==> src/rtl/ucsbece154b_fetch_pkg.sv <==
// Shared constants and types for the instruction fetch stage:
// NOP encoding, RV32 instruction field positions and the buffer entry type.
package ucsbece154b_fetch_pkg;

    localparam logic [31:0] NOP_INSTR = 32'h0000_0013;

    localparam int OP_LSB   = 0;
    localparam int OP_MSB   = 6;
    localparam int RD_LSB   = 7;
    localparam int RD_MSB   = 11;
    localparam int F3_LSB   = 12;
    localparam int F3_MSB   = 14;
    localparam int RS1_LSB  = 15;
    localparam int RS1_MSB  = 19;
    localparam int RS2_LSB  = 20;
    localparam int RS2_MSB  = 24;
    localparam int F7B5_BIT = 30;

    typedef struct packed {
        logic [31:0] pc;
        logic [31:0] instr;
    } fetch_entry_t;

    // Force a redirect target onto a word boundary.
    function automatic logic [31:0] word_align(input logic [31:0] addr);
        return addr & 32'hFFFF_FFFC;
    endfunction

endpackage

==> src/rtl/ucsbece154b_fetch_buf.sv <==
// Small circular FIFO of {pc, instr} entries between the imem response
// channel and the IF/ID register. Pointers carry one extra wrap bit so
// full and empty are distinguishable without a separate counter.
module ucsbece154b_fetch_buf
    import ucsbece154b_fetch_pkg::*;
#(
    parameter int DEPTH = 2,
    localparam int PW   = $clog2(DEPTH) + 1
) (
    input  logic         clk,
    input  logic         rst_ni,
    input  logic         clear_i,
    input  logic         push_i,
    input  fetch_entry_t push_entry_i,
    input  logic         pop_i,
    output fetch_entry_t head_o,
    output logic [PW-1:0] count_o,
    output logic         full_o,
    output logic         empty_o
);

    logic [PW-1:0] wr_q;
    logic [PW-1:0] rd_q;
    fetch_entry_t  mem_q [DEPTH];

    assign count_o = wr_q - rd_q;
    assign full_o  = (count_o == PW'(DEPTH));
    assign empty_o = (wr_q == rd_q);
    assign head_o  = mem_q[rd_q[PW-2:0]];

    // Pointer update; clear discards all entries on a redirect.
    always_ff @(posedge clk or negedge rst_ni) begin
        if (!rst_ni) begin
            wr_q <= '0;
            rd_q <= '0;
        end else if (clear_i) begin
            wr_q <= '0;
            rd_q <= '0;
        end else begin
            if (push_i) wr_q <= wr_q + 1'b1;
            if (pop_i)  rd_q <= rd_q + 1'b1;
        end
    end

    // Entry storage; contents are only meaningful between the pointers.
    always_ff @(posedge clk) begin
        if (push_i && !clear_i) mem_q[wr_q[PW-2:0]] <= push_entry_i;
    end

endmodule

==> src/rtl/ucsbece154b_fetch.sv <==
// Instruction fetch stage plus IF/ID register. Requests are credit limited so
// outstanding plus buffered fetches never exceed DEPTH; responses come back in
// order and are either dropped (after a redirect), bypassed into D, or buffered.
module ucsbece154b_fetch
    import ucsbece154b_fetch_pkg::*;
#(
    parameter logic [31:0] RESET_PC = 32'h0000_0000,
    parameter int          DEPTH    = 2
) (
    input  logic        clk,
    input  logic        reset,
    output logic        imem_req_valid_o,
    input  logic        imem_req_ready_i,
    output logic [31:0] imem_req_addr_o,
    input  logic        imem_rsp_valid_i,
    input  logic [31:0] imem_rsp_data_i,
    input  logic        StallD_i,
    input  logic        FlushD_i,
    input  logic        PCSrcE_i,
    input  logic [31:0] PCTargetE_i,
    output logic [31:0] InstrD_o,
    output logic [31:0] PCD_o,
    output logic [31:0] PCPlus4D_o,
    output logic        ValidD_o,
    output logic [6:0]  op_o,
    output logic [2:0]  funct3_o,
    output logic        funct7b5_o,
    output logic [4:0]  Rs1D_o,
    output logic [4:0]  Rs2D_o,
    output logic [4:0]  RdD_o
);

    localparam int CW = $clog2(DEPTH) + 1;

    logic [31:0]   pc_q, pc_d;
    logic [31:0]   rsp_pc_q, rsp_pc_d;
    logic [CW-1:0] inflight_q, inflight_d;
    logic [CW-1:0] drop_q, drop_d;
    logic [31:0]   instr_q, instr_d;
    logic [31:0]   pcd_q, pcd_d;
    logic [31:0]   pcp4_q, pcp4_d;
    logic          valid_q, valid_d;

    logic          req_fire, rsp_keep, load_d, bypass, buf_push, buf_pop;
    logic [CW:0]   credits_used;
    fetch_entry_t  buf_head, rsp_entry;
    logic [CW-1:0] buf_count;
    logic          buf_full, buf_empty;

    assign credits_used     = {1'b0, inflight_q} + {1'b0, buf_count};
    assign imem_req_valid_o = reset & !PCSrcE_i & (credits_used < (CW+1)'(DEPTH));
    assign imem_req_addr_o  = pc_q;
    assign req_fire         = imem_req_valid_o & imem_req_ready_i;

    // A response survives only if nothing is pending to be dropped and no
    // redirect is happening this cycle.
    assign rsp_keep  = imem_rsp_valid_i & !PCSrcE_i & (drop_q == '0);
    // D takes new content only when neither squashed, held, nor redirected;
    // during a redirect all fetched words are wrong-path.
    assign load_d    = !FlushD_i & !StallD_i & !PCSrcE_i;
    assign bypass    = rsp_keep & buf_empty & load_d;
    assign buf_push  = rsp_keep & !bypass & !buf_full;
    assign buf_pop   = load_d & !buf_empty;
    assign rsp_entry = '{pc: rsp_pc_q, instr: imem_rsp_data_i};

    ucsbece154b_fetch_buf #(.DEPTH(DEPTH)) u_buf (
        .clk          (clk),
        .rst_ni       (reset),
        .clear_i      (PCSrcE_i),
        .push_i       (buf_push),
        .push_entry_i (rsp_entry),
        .pop_i        (buf_pop),
        .head_o       (buf_head),
        .count_o      (buf_count),
        .full_o       (buf_full),
        .empty_o      (buf_empty)
    );

    // Next-state for fetch PC, response tag PC, outstanding and drop counters.
    always_comb begin
        inflight_d = inflight_q + CW'(req_fire) - CW'(imem_rsp_valid_i);
        pc_d       = pc_q;
        rsp_pc_d   = rsp_pc_q;
        drop_d     = drop_q;
        if (PCSrcE_i) begin
            pc_d     = word_align(PCTargetE_i);
            rsp_pc_d = word_align(PCTargetE_i);
            drop_d   = inflight_d;
        end else begin
            if (req_fire) pc_d = pc_q + 32'd4;
            if (rsp_keep) rsp_pc_d = rsp_pc_q + 32'd4;
            if (imem_rsp_valid_i && (drop_q != '0)) drop_d = drop_q - 1'b1;
        end
    end

    // Next-state for the IF/ID register in flush > stall > buffer > bypass order.
    always_comb begin
        instr_d = instr_q;
        pcd_d   = pcd_q;
        pcp4_d  = pcp4_q;
        valid_d = valid_q;
        if (FlushD_i) begin
            instr_d = NOP_INSTR;
            valid_d = 1'b0;
        end else if (StallD_i) begin
            valid_d = valid_q;
        end else if (buf_pop) begin
            instr_d = buf_head.instr;
            pcd_d   = buf_head.pc;
            pcp4_d  = buf_head.pc + 32'd4;
            valid_d = 1'b1;
        end else if (bypass) begin
            instr_d = rsp_entry.instr;
            pcd_d   = rsp_entry.pc;
            pcp4_d  = rsp_entry.pc + 32'd4;
            valid_d = 1'b1;
        end else begin
            instr_d = NOP_INSTR;
            valid_d = 1'b0;
        end
    end

    // Fetch-side state registers.
    always_ff @(posedge clk or negedge reset) begin
        if (!reset) begin
            pc_q       <= RESET_PC;
            rsp_pc_q   <= RESET_PC;
            inflight_q <= '0;
            drop_q     <= '0;
        end else begin
            pc_q       <= pc_d;
            rsp_pc_q   <= rsp_pc_d;
            inflight_q <= inflight_d;
            drop_q     <= drop_d;
        end
    end

    // IF/ID pipeline register.
    always_ff @(posedge clk or negedge reset) begin
        if (!reset) begin
            instr_q <= NOP_INSTR;
            pcd_q   <= 32'd0;
            pcp4_q  <= 32'd4;
            valid_q <= 1'b0;
        end else begin
            instr_q <= instr_d;
            pcd_q   <= pcd_d;
            pcp4_q  <= pcp4_d;
            valid_q <= valid_d;
        end
    end

    assign InstrD_o   = instr_q;
    assign PCD_o      = pcd_q;
    assign PCPlus4D_o = pcp4_q;
    assign ValidD_o   = valid_q;
    assign op_o       = instr_q[OP_MSB:OP_LSB];
    assign RdD_o      = instr_q[RD_MSB:RD_LSB];
    assign funct3_o   = instr_q[F3_MSB:F3_LSB];
    assign Rs1D_o     = instr_q[RS1_MSB:RS1_LSB];
    assign Rs2D_o     = instr_q[RS2_MSB:RS2_LSB];
    assign funct7b5_o = instr_q[F7B5_BIT];

endmodule

==> config.mk <==
export PLATFORM = asap7
export DESIGN_NAME = ucsbece154b_fetch
export DESIGN_NICKNAME = d
export VERILOG_FILES = /design/src/rtl/ucsbece154b_fetch_pkg.sv /design/src/rtl/ucsbece154b_fetch_buf.sv /design/src/rtl/ucsbece154b_fetch.sv
export SDC_FILE = /design/constraint.sdc
export NUM_CORES = 1
export LEC_CHECK = 0
export BUFFER_PORTS_ARGS = -buffer_cell BUFx2_ASAP7_75t_R
export CAP_MARGIN = 25
export CORE_ASPECT_RATIO = 1.75
export CORE_MARGIN = 1.2
export CORE_UTILIZATION = 59
export CORNER = TC
export DETAILED_ROUTE_END_ITERATION = 7
export PLACE_DENSITY = 0.82
export SLEW_MARGIN = 15
export SYNTH_ARGS = -nofsm -noshare
export SYNTH_HDL_FRONTEND = slang
export SYNTH_SLANG_ARGS = --single-unit
==> constraint.sdc <==
# times in ps, capacitances in fF
create_clock -name clk -period 480 [get_ports clk]
set_input_delay 96 -clock clk [delete_from_list [all_inputs] [get_ports clk]]
set_output_delay 96 -clock clk [all_outputs]
set_load 0.5 [all_outputs]
==> results of run 1 <==
path summary, 6_finish.rpt:
path,cells past startpoint,slack (ps),to
setup reg to reg,9,51,PCPlus4D_o[30]
min in group clk,3,33,rsp_pc_q[25]
hold / removal,1,14,InstrD_o[23]
max in group asynchronous,2,310,PCPlus4D_o[2]
hold reg to reg,1,53,u_buf.mem_q[0][51]
setup / recovery,9,51,PCPlus4D_o[30]
Yosys cell counts, types with 33 or more instances:
cell                       n  area, µm²
NOR2x1_ASAP7_75t_R        87       7.61
AOI21x1_ASAP7_75t_R       52       6.07
NAND2x1_ASAP7_75t_R       64       5.60
OR2x2_ASAP7_75t_R         53       4.64
AO21x1_ASAP7_75t_R       209       18.3
DFFASRHQNx1_ASAP7_75t_R  161       61.0
BUFx2_ASAP7_75t_R        140       10.2
AO221x1_ASAP7_75t_R       38       5.54
XNOR2x2_ASAP7_75t_R       33       5.29
OAI21x1_ASAP7_75t_R       49       5.72
DFFHQNx1_ASAP7_75t_R     124       36.2
INVx1_ASAP7_75t_R        178       7.79
AND2x2_ASAP7_75t_R        79       6.91
OA21x2_ASAP7_75t_R        89       9.08
OR3x1_ASAP7_75t_R         49       4.29
timing repair:
item                                   in CTS  in global routing
hold buffers                                0                  0
setup endpoints to repair                   1                  0
resized for setup                           1                  0
setup buffers                               2                  0
endpoints found under the hold margin       0                  0
worst max-delay path, cell delays in order, from the launching register on:
cell	delay [ps]
DFFASRHQNx1_ASAP7_75t_R	79
BUFx3_ASAP7_75t_R	41
BUFx6f_ASAP7_75t_R	29
OR3x1_ASAP7_75t_R	37
OAI21x1_ASAP7_75t_R	10
AND5x1_ASAP7_75t_R	47
AND4x1_ASAP7_75t_R	61
AND3x1_ASAP7_75t_R	34
XNOR2x2_ASAP7_75t_R	36
AO222x2_ASAP7_75t_R	38
state kept, by name, summed over array words and instances (netlist names), 2 cells and up:
name	count
u_buf.mem_q	124
inflight_q	2
u_buf.rd_q	2
imem_req_addr_o	30
InstrD_o	32
PCD_o	30
rsp_pc_q	30
drop_q	2
PCPlus4D_o	30
u_buf.wr_q	2
per-stage QoR:
step | total power (µW) | utilization | area [µm²] | hold WS [ps] | cells
2_1_floorplan | 1890 | - | 224 | 50.7 | 1753
3_3_place_gp | 2080 | 0.659 | 239 | 51.9 | 2051
3_5_place_dp | 2100 | 0.659 | 239 | 52.7 | 2051
4_1_cts | 2560 | 0.675 | 244 | 15.6 | 2078
5_1_grt | 2630 | 0.675 | 244 | 10.8 | 2078
6_report | 2550 | 0.675 | 244 | 14.3 | 2078
where the power goes:
part / internal [µW] / switching [µW]
Clock: 229 / 238
Sequential: 1010 / 160
Combinational: 506 / 410
Total: 1750 / 807
final cells by class:
cell class / count / area, µm² / share of cell area
Timing Repair Buffer: 259 / 20.0 / 0.0818
Clock inverter: 3 / 0.277 / 0.00113
Multi-Input combinational cell: 978 / 101 / 0.414
Clock buffer: 22 / 5.25 / 0.0215
Tap cell: 186 / 5.42 / 0.0222
Sequential cell: 285 / 97.2 / 0.398
Inverter: 178 / 7.83 / 0.0321
Tie cell: 167 / 7.30 / 0.0299
per-layer routing:
| layer | global-route usage | share of wire | vias up |
|---|---|---|---|
| M7 | 0 | 0 | - |
| M6 | 0 | 0 | 0 |
| M5 | 0.0199 | 0.022 | 0 |
| M4 | 0.0327 | 0.12 | 94 |
| M3 | 0.268 | 0.52 | 1086 |
| M2 | 0.271 | 0.34 | 8732 |
| M1 | - | - | 5772 |
kinds of logic (layout without fill, tap and decap cells):
family,after synthesis,count (layout),share of synthesized area
buffers and inverters,323,462,0.0858
xor gates and xnor gates,47,47,0.0348
DFF,285,285,0.448
AOI/OAI and AO/OA,534,534,0.267
and+or+nand+nor,397,397,0.164
other,2,167,0.000403
==> results by group, run 1 <==
Timing
  – Accumulated negative setup slack: 0 ps
  – Final setup fails: 0
  – Tightest slew margin relative to the limit: 0.0958
  – Crit path setup slack, layout: 50.9 ps
  – Hold violation count in the final report: 0
  – FMAX: about 2300 MHz
  – Final count of pins violating max slew: 0
  – Setup repair after global routing missed its margin: false
  – Share of the clock period used by the worst path after layout: 0.894
  – Worst clock skew on the final layout: 8.25 ps
  – Actual slew at the worst max-slew pin: 289 ps
  – Final critical-path required period: between 400 and 500 ps

Drt
  – Count of nets left with antenna violations after detail routing: 0
  – Via density per instance: roughly 7.5
  – Wirelength, routed: 4840 µm
  – Routed length on M4: between 500 and 600 µm
  – Routed length on M2: 1640 µm
  – 1st-pass router iterations: 4
  – DRC violation count after routing: 0
  – Routed length per placed instance: around 2.3 µm
  – Via count: 15700
  – Routed length on M3: approximately 2500 µm
  – Initial drt markers: between 300 and 400

Floorplan
  – Die W: between 15 and 20 µm
  – Number of standard-cell rows in the floorplan: 93
  – Count of pins on the block boundary: around 230
  – Standard cell core area: 362 µm²
  – Die area: between 400 and 500 µm²
  – Die span in y: 27.8 µm
  – Initial standard-cell utilization of the core: 0.599

Critical path
  – Worst Setup End Kind: flip-flop
  – Arrival time of data at the critical path endpoint: a little over 500 ps
  – Kind of start point of the critical path: flip-flop
  – Startpoint of the most critical register-to-register path: u_buf.rd_q[0]
  – CP Max Fanout: 19
  – Worst Path Required: between 500 and 600 ps
  – Crit. Startpoint: u_buf.rd_q[0]
  – Crit Path Category: flip-flop to flip-flop

Power
  – Power density cells: about 10000 nW/µm²
  – Worst supply voltage drop on vdd: between 4 and 5 mV
  – Leakage power total: 0.185 µW

Hold path
  – Worst min-delay path class: input pin to async pin

Cells and area
  – Commonest non-fill, non-tap cell in the layout: BUFx2_ASAP7_75t_R
  – Share of layout cells above drive strength 1: 0.303
  – Relative area change from synthesis to final layout: 12.6%
  – Commonest cells after routing, fill and taps aside: BUFx2_ASAP7_75t_R (219), AO21x1_ASAP7_75t_R (209), INVx1_ASAP7_75t_R (177)
  – Filler Cell Count: ~1900
  – Final Net Count: between 1500 and 2000
  – Number of antenna cells inserted: 0

Place
  – Estimated wirelength of the detail-placed design: approximately 3500 µm
  – Last weighted congestion value of the routability-driven placer: a little under 0.6
  – Worst setup slack after placement: about 23 ps
  – Input/output buffers: 218

GRT
  – Wire length of the first global-routing pass: around 7500 µm
  – Overall Global Routing Usage: 0.122
  – Congestion Overflow GR: 0
  – Vias in the first global route: between 10000 and 15000
  – Maximum number of pins on one net before global-route repair: 100

CTS
  – CTS HTree Levels: 1
  – Number of clock buffers inserted by TritonCTS: 15
  – Clock root cell: BUFx8_ASAP7_75t_R
  – Clock slew seen by the registers of the worst setup and hold paths: ~19 ps
  – Worst skew pair latency: approximately 84 ps
  – Number of sinks driven by the clock tree: 285
  – Clock tree from TritonCTS: done
  – Longest Clk Path Bufs: 3

Synthesis
  – Sequential element share of the synthesized area: 0.448
  – Top FF cell, synth: DFFASRHQNx1_ASAP7_75t_R
  – Post-Synthesis Cells: roughly 1600
  – Synthesized area per cell: between 0.1 and 0.15 µm²
  – Cell Area, Synth: about 220 µm²
  – Synthesis-stage register bit count: 285
  – Library cells used by synthesis: 38
  – Number of warnings issued by yosys: 1
  – Share of synthesized flip-flops with an asynchronous set or reset: 0.565

Run
  – Number of max-cap violations: 0

Status
  – Run status: complete, no violations
Power figures use the tool's default switching activity.
==> run 2, diff against run 1 <==
--- a/config.mk
+++ b/config.mk
@@ -5,14 +5,15 @@
 export SDC_FILE = /design/constraint.sdc
 export NUM_CORES = 1
 export LEC_CHECK = 0
-export BUFFER_PORTS_ARGS = -buffer_cell BUFx2_ASAP7_75t_R
 export CAP_MARGIN = 25
 export CORE_ASPECT_RATIO = 1.75
 export CORE_MARGIN = 1.2
-export CORE_UTILIZATION = 59
+export CORE_UTILIZATION = 64
 export CORNER = TC
 export DETAILED_ROUTE_END_ITERATION = 7
-export PLACE_DENSITY = 0.82
+export DONT_BUFFER_PORTS = 1
+export PLACE_DENSITY = 0.81
+export REMOVE_ABC_BUFFERS = 1
 export SLEW_MARGIN = 15
 export SYNTH_ARGS = -nofsm -noshare
 export SYNTH_HDL_FRONTEND = slang
==> run 2 against run 1 <==
Net effect: sequential share of layout area rose by 2.7 points; largest cell class unchanged; routed wire length up 0.66%; critical path type unchanged; final cell count is 11% lower; highest routed layer is now M6; critical path depth unchanged; maximum frequency shrank 2.5%; combinational power down 12%; clock skew is 1.0 ps higher.
==> results by group, run 2 (synthesis gave the netlist of run 1 again) <==
CTS
  – Number of sinks driven by the clock tree: between 200 and 300
  – Longest Clk Path Bufs: 3
  – CTS HTree Levels: 1
  – Number of clock buffers inserted by TritonCTS: 15
  – Clock slew seen by the registers of the worst setup and hold paths: about 20 ps
  – Clock root cell: BUFx8_ASAP7_75t_R
  – Number of buffers inserted for hold repair after clock tree synthesis: 2
  – Postcts setup bufs: 0
  – Worst skew pair latency: approximately 86 ps
  – Clock tree from TritonCTS: done

Critical path
  – Depth of the worst register-to-register path: 9
  – Kind of start point of the critical path: flip-flop
  – CP Max Fanout: 48
  – Worst Path Required: around 540 ps
  – Setup slack of the most critical reg-to-reg path: approximately 40 ps
  – R2R Path End: PCPlus4D_o[24]
  – Startpoint of the most critical register-to-register path: u_buf.rd_q[0]
  – Crit Path Category: flip-flop to flip-flop
  – Worst Setup End Kind: flip-flop
  – Arrival time of data at the critical path endpoint: 504 ps

Floorplan
  – Die W: roughly 16 µm
  – Count of pins on the block boundary: approximately 230
  – Initial standard-cell utilization of the core: 0.653
  – Die area: 436 µm²
  – Standard cell core area: 332 µm²
  – Die span in y: about 27 µm
  – Number of standard-cell rows in the floorplan: around 90

Timing
  – Final critical-path required period: approximately 440 ps
  – Final count of pins violating max slew: 0
  – Final setup fails: 0
  – Hold violation count in the final report: 0
  – Crit path setup slack, layout: around 40 ps
  – Actual slew at the worst max-slew pin: 272 ps
  – FMAX: between 2000 and 2500 MHz
  – Worst clock skew on the final layout: 9.27 ps
  – Tightest slew margin relative to the limit: 0.150
  – Share of the clock period used by the worst path after layout: 0.916
  – Setup repair after global routing missed its margin: false

Drt
  – Count of nets left with antenna violations after detail routing: 0
  – Via count: ~15000
  – Via density per instance: between 7 and 8
  – DRC violation count after routing: 0
  – 1st-pass router iterations: 4
  – Wirelength, routed: about 4900 µm
  – Routed length per placed instance: 2.64 µm
  – Initial drt markers: 370

GRT
  – Maximum number of pins on one net before global-route repair: approximately 110
  – Overall Global Routing Usage: 0.131
  – Wire length of the first global-routing pass: 7380 µm
  – Congestion Overflow GR: 0
  – Vias in the first global route: approximately 14000

Cells and area
  – Number of antenna cells inserted: 0
  – Share of layout cells above drive strength 1: 0.211
  – Final Net Count: between 1500 and 2000
  – Commonest cells after routing, fill and taps aside: AO21x1_ASAP7_75t_R (209), INVx1_ASAP7_75t_R (177), DFFASRHQNx1_ASAP7_75t_R (161), TIEHIx1_ASAP7_75t_R (161), DFFHQNx1_ASAP7_75t_R (124)
  – Number of cells in the finished layout apart from fillers: between 1500 and 2000
  – Filler Cell Count: about 1700
  – Area of combinational cells with multiple inputs: ~100 µm²
  – Commonest non-fill, non-tap cell in the layout: AO21x1_ASAP7_75t_R
  – Number of flip-flops under the largest register name: approximately 120
  – Sequential cell area in the final layout: 97.2 µm²
  – Relative area change from synthesis to final layout: 5.36%

Hold path
  – Startpoint of the lowest-slack hold path: PCSrcE_i
  – Number of cells on the worst hold path: 1
  – Worst Hold End: imem_req_addr_o[11]
  – Worst min-delay path class: input pin to flip-flop

Power
  – Part of the power in combinational logic: 0.327
  – Psw: 770 µW
  – Internal power contribution: 1690 µW
  – Power density cells: roughly 11000 nW/µm²
  – Worst supply voltage drop on vdd: 3.87 mV
  – Switching Fraction: 0.313
  – Power share of the clock group: 0.198
  – Sequential share of power: 0.475
  – Leakage power total: ~0.17 µW

Place
  – Worst setup slack after placement: 55.2 ps
  – Estimated wirelength of the detail-placed design: about 3300 µm
  – Input/output buffers: 0
  – Cell total after placement: approximately 1800
  – Last weighted congestion value of the routability-driven placer: between 0.5 and 0.6

Run
  – Number of max-cap violations: 0

Status
  – Run status: complete, no violations
## run 2: cell types whose count changed in the layout (fill, tap and decap cells not counted)
cell / before / now
BUFx2_ASAP7_75t_R: 219 / 4
BUFx5_ASAP7_75t_R: 1 / 0
INVx6_ASAP7_75t_R: 1 / 0
BUFx8_ASAP7_75t_R: 4 / 5
BUFx4f_ASAP7_75t_R: 2 / 0
INVx3_ASAP7_75t_R: 1 / 3
INVx4_ASAP7_75t_R: 2 / 1
BUFx10_ASAP7_75t_R: 2 / 3
BUFx6f_ASAP7_75t_R: 6 / 11
BUFx24_ASAP7_75t_R: 0 / 1
BUFx3_ASAP7_75t_R: 34 / 24
BUFx4_ASAP7_75t_R: 1 / 0
## run 2: power groups by stage
stage | Combinational [µW] | Clock (µW) | Sequential [µW]
finish | 802 | 487 | 1170
global route | 843 | 506 | 1180
CTS | 801 | 487 | 1170
detailed placement | 793 | 0 | 1190
global placement | 782 | 0 | 1180
floorplan | 700 | 0 | 1170
## run 2: how the worst max path moves through the flow
stage	end	cells after the start	slack, ps	from
3_5_place_dp	PCPlus4D_o[24]	9	55	u_buf.rd_q[0]
6_report	PCPlus4D_o[24]	9	40	u_buf.rd_q[0]
5_1_grt	PCPlus4D_o[24]	9	33	u_buf.rd_q[0]
3_3_place_gp	PCPlus4D_o[24]	9	58	u_buf.rd_q[0]
4_1_cts	PCPlus4D_o[24]	9	48	u_buf.rd_q[0]
2_1_floorplan	PCPlus4D_o[30]	7	-409	u_buf.rd_q[0]
## run 2: worst max-delay path: stages, from the launching register on
cell and delay [ps]:
DFFASRHQNx1_ASAP7_75t_R 79, BUFx6f_ASAP7_75t_R 43, NOR2x1_ASAP7_75t_R 22, AO32x1_ASAP7_75t_R 42, AND4x1_ASAP7_75t_R 44, BUFx3_ASAP7_75t_R 34, NAND2x1_ASAP7_75t_R 30, OR4x1_ASAP7_75t_R 48
XOR2x2_ASAP7_75t_R 36, AO21x1_ASAP7_75t_R 18
## run 2: through the flow
stage | hold slack, ps | cell area [µm²] | util | total power (µW) | TNS (ps)
final | 9.47 | 229 | 0.688 | 2460 | 0
after global routing | 2.72 | 229 | 0.688 | 2530 | 0
after CTS | 1.54 | 228 | 0.687 | 2460 | 0
after detailed placement | 53.0 | 222 | 0.669 | 1980 | 0
after global placement | 51.8 | 222 | 0.669 | 1960 | 0
after floorplan | 50.7 | 213 | - | 1870 | -63432
## run 2: metal layers
layer	GRT usage	wire, µm
M2	0.279	1540
M3	0.288	2480
M4	0.0487	717
M5	0.0239	136
M6	0	2
M7	0	0
## run 2: final cells by class
type / count / area share
Inverter: 178 / 0.0342
Sequential cell: 285 / 0.425
Multi-Input combinational cell: 978 / 0.442
Clock buffer: 22 / 0.0246
Timing Repair Buffer: 38 / 0.0182
Tap cell: 178 / 0.0227
Clock inverter: 3 / 0.00102
Tie cell: 167 / 0.0320
==> run 3, diff against run 2 <==
--- a/config.mk
+++ b/config.mk
@@ -12,8 +12,8 @@
 export CORNER = TC
 export DETAILED_ROUTE_END_ITERATION = 7
 export DONT_BUFFER_PORTS = 1
+export HOLD_SLACK_MARGIN = 10.0
 export PLACE_DENSITY = 0.81
-export REMOVE_ABC_BUFFERS = 1
 export SLEW_MARGIN = 15
 export SYNTH_ARGS = -nofsm -noshare
 export SYNTH_HDL_FRONTEND = slang
==> run 3 against run 2 <==
Net effect: clock power decreased by 4%; maximum frequency decreased by 2.0%; critical path depth decreased by 1; non-clock buffer count increased by 11; sequential share of layout area decreased by 0.22 points; routed wire length decreased by 1.8%; combinational power increased by 2%; die area unchanged; critical endpoint is now PCPlus4D_o[30].
==> results by group, run 3 (synthesis gave the netlist of run 1 again) <==
Power
  – Total power of the final layout: 2460 µW
  – Power density cells: 10700 nW/µm²
  – Worst supply voltage drop on vdd: 4.33 mV
  – Leakage power total: ~0.17 µW

CTS
  – Number of clock buffers inserted by TritonCTS: 15
  – CTS HTree Levels: 1
  – Postcts setup bufs: 0
  – Clock slew seen by the registers of the worst setup and hold paths: about 19 ps
  – Clock tree from TritonCTS: done
  – Longest Clk Path Bufs: 3
  – Clock root cell: BUFx8_ASAP7_75t_R
  – Number of sinks driven by the clock tree: 285
  – Worst skew pair latency: about 85 ps

Cells and area
  – Commonest non-fill, non-tap cell in the layout: AO21x1_ASAP7_75t_R
  – Number of antenna cells inserted: 0
  – Final instance area: ~230 µm²
  – Number of flip-flops under the largest register name: approximately 120
  – Commonest cells after routing, fill and taps aside: AO21x1_ASAP7_75t_R (209), INVx1_ASAP7_75t_R (177), DFFASRHQNx1_ASAP7_75t_R (161), TIEHIx1_ASAP7_75t_R (161), DFFHQNx1_ASAP7_75t_R (124)
  – Relative area change from synthesis to final layout: 5.92%
  – Final Net Count: ~1700
  – Share of layout cells above drive strength 1: 0.216

GRT
  – Maximum number of pins on one net before global-route repair: 162
  – Overall Global Routing Usage: 0.129
  – Vias in the first global route: between 10000 and 15000
  – Wire length of the first global-routing pass: ~7300 µm
  – Congestion Overflow GR: 0

Place
  – Last weighted congestion value of the routability-driven placer: 0.577
  – Input/output buffers: 0
  – Estimated wirelength of the detail-placed design: 3370 µm
  – Area after detailed placement: 223 µm²

Timing
  – Tightest slew margin relative to the limit: 0.0986
  – Actual slew at the worst max-slew pin: approximately 290 ps
  – Worst clock skew on the final layout: between 8 and 9 ps
  – Hold slack final: between 10 and 15 ps
  – FMAX: ~2200 MHz
  – Share of the clock period used by the worst path after layout: 0.935
  – Final critical-path required period: 449 ps
  – Final setup fails: 0
  – Setup repair after global routing missed its margin: false
  – Accumulated negative setup slack: 0 ps
  – Final count of pins violating max slew: 0
  – Hold violation count in the final report: 0

Critical path
  – Crit Path Category: flip-flop to flip-flop
  – Worst Setup End Kind: flip-flop
  – Worst Path Required: 557 ps
  – Arrival time of data at the critical path endpoint: between 500 and 600 ps
  – Setup slack of the most critical reg-to-reg path: 31 ps
  – CP Max Fanout: 54
  – Crit. Startpoint: u_buf.rd_q[0]
  – Kind of start point of the critical path: flip-flop
  – Startpoint of the most critical register-to-register path: u_buf.rd_q[0]

Drt
  – Initial drt markers: slightly below 400
  – Via density per instance: about 8.0
  – Via count: about 15000
  – DRC violation count after routing: 0
  – Routed length per placed instance: between 2 and 3 µm
  – Count of nets left with antenna violations after detail routing: 0
  – 1st-pass router iterations: 5
  – Wirelength, routed: around 4800 µm

Floorplan
  – Die area: roughly 440 µm²
  – Die W: ~16 µm
  – Die span in y: roughly 27 µm
  – Number of standard-cell rows in the floorplan: between 80 and 90
  – Initial standard-cell utilization of the core: 0.653
  – Standard cell core area: around 330 µm²
  – Count of pins on the block boundary: about 230

Hold path
  – Startpoint of the lowest-slack hold path: PCTargetE_i[24]
  – Worst min-delay path class: input pin to flip-flop

Status
  – Run status: complete, no violations

Run
  – Number of max-cap violations: 0
-- run 3: cell count changes in the layout (fill, tap and decap cells not counted), sizes merged --
cell,change
INV,-1
BUF,+12
-- run 3: critical path, cell delays in order (launching register included) --
cell and delay [ps]:
DFFASRHQNx1_ASAP7_75t_R 84, BUFx10_ASAP7_75t_R 43, AND2x2_ASAP7_75t_R 45, AOI21x1_ASAP7_75t_R 18, AND5x1_ASAP7_75t_R 48, AND4x1_ASAP7_75t_R 60
AND3x1_ASAP7_75t_R 35, XNOR2x2_ASAP7_75t_R 36, AO222x2_ASAP7_75t_R 38
-- run 3: path summary, 6_finish.rpt --
path,cells past startpoint,to
worst min-delay path,1,imem_req_addr_o[24]
worst max register to register,8,PCPlus4D_o[30]
worst max-delay path,8,PCPlus4D_o[30]
min in group asynchronous,2,InstrD_o[25]
max in group asynchronous,3,rsp_pc_q[17]
worst min register to register,1,u_buf.mem_q[0][62]
-- run 3: routing by layer --
layer,wire length (µm),GRT usage
M7,0,0
M4,602,0.0395
M2,1560,0.275
M6,0,0
M5,135,0.0247
M3,2490,0.286
-- run 3: timing repair --
action	4_1_cts	5_1_grt
hold endpoints to repair	162	5
setup endpoints to repair	0	0
hold buffers	2	4
-- run 3: stage by stage --
stage	setup slack, ps	cells	utilization
2_1_floorplan	79.6	1753	-
3_3_place_gp	58.1	1827	0.671
3_5_place_dp	54.9	1827	0.671
4_1_cts	48.0	1854	0.688
5_1_grt	36.0	1860	0.692
6_report	31.2	1860	0.692
-- run 3: final cells by class --
type,count,area (µm²)
flip-flops and latches,285,97.2
clock buffers,23,5.44
multi-input cells,978,101
well taps,178,5.19
fillers,1721,102
repair buffers,49,5.64
tie cells,167,7.30
clock inverters,2,0.131
inverters,178,7.81
-- run 3: report_power, final --
| part | internal (µW) | switching (µW) | total, µW |
|---|---|---|---|
| Combinational | 433 | 388 | 821 |
| Clock | 235 | 233 | 468 |
| Sequential | 1010 | 156 | 1170 |
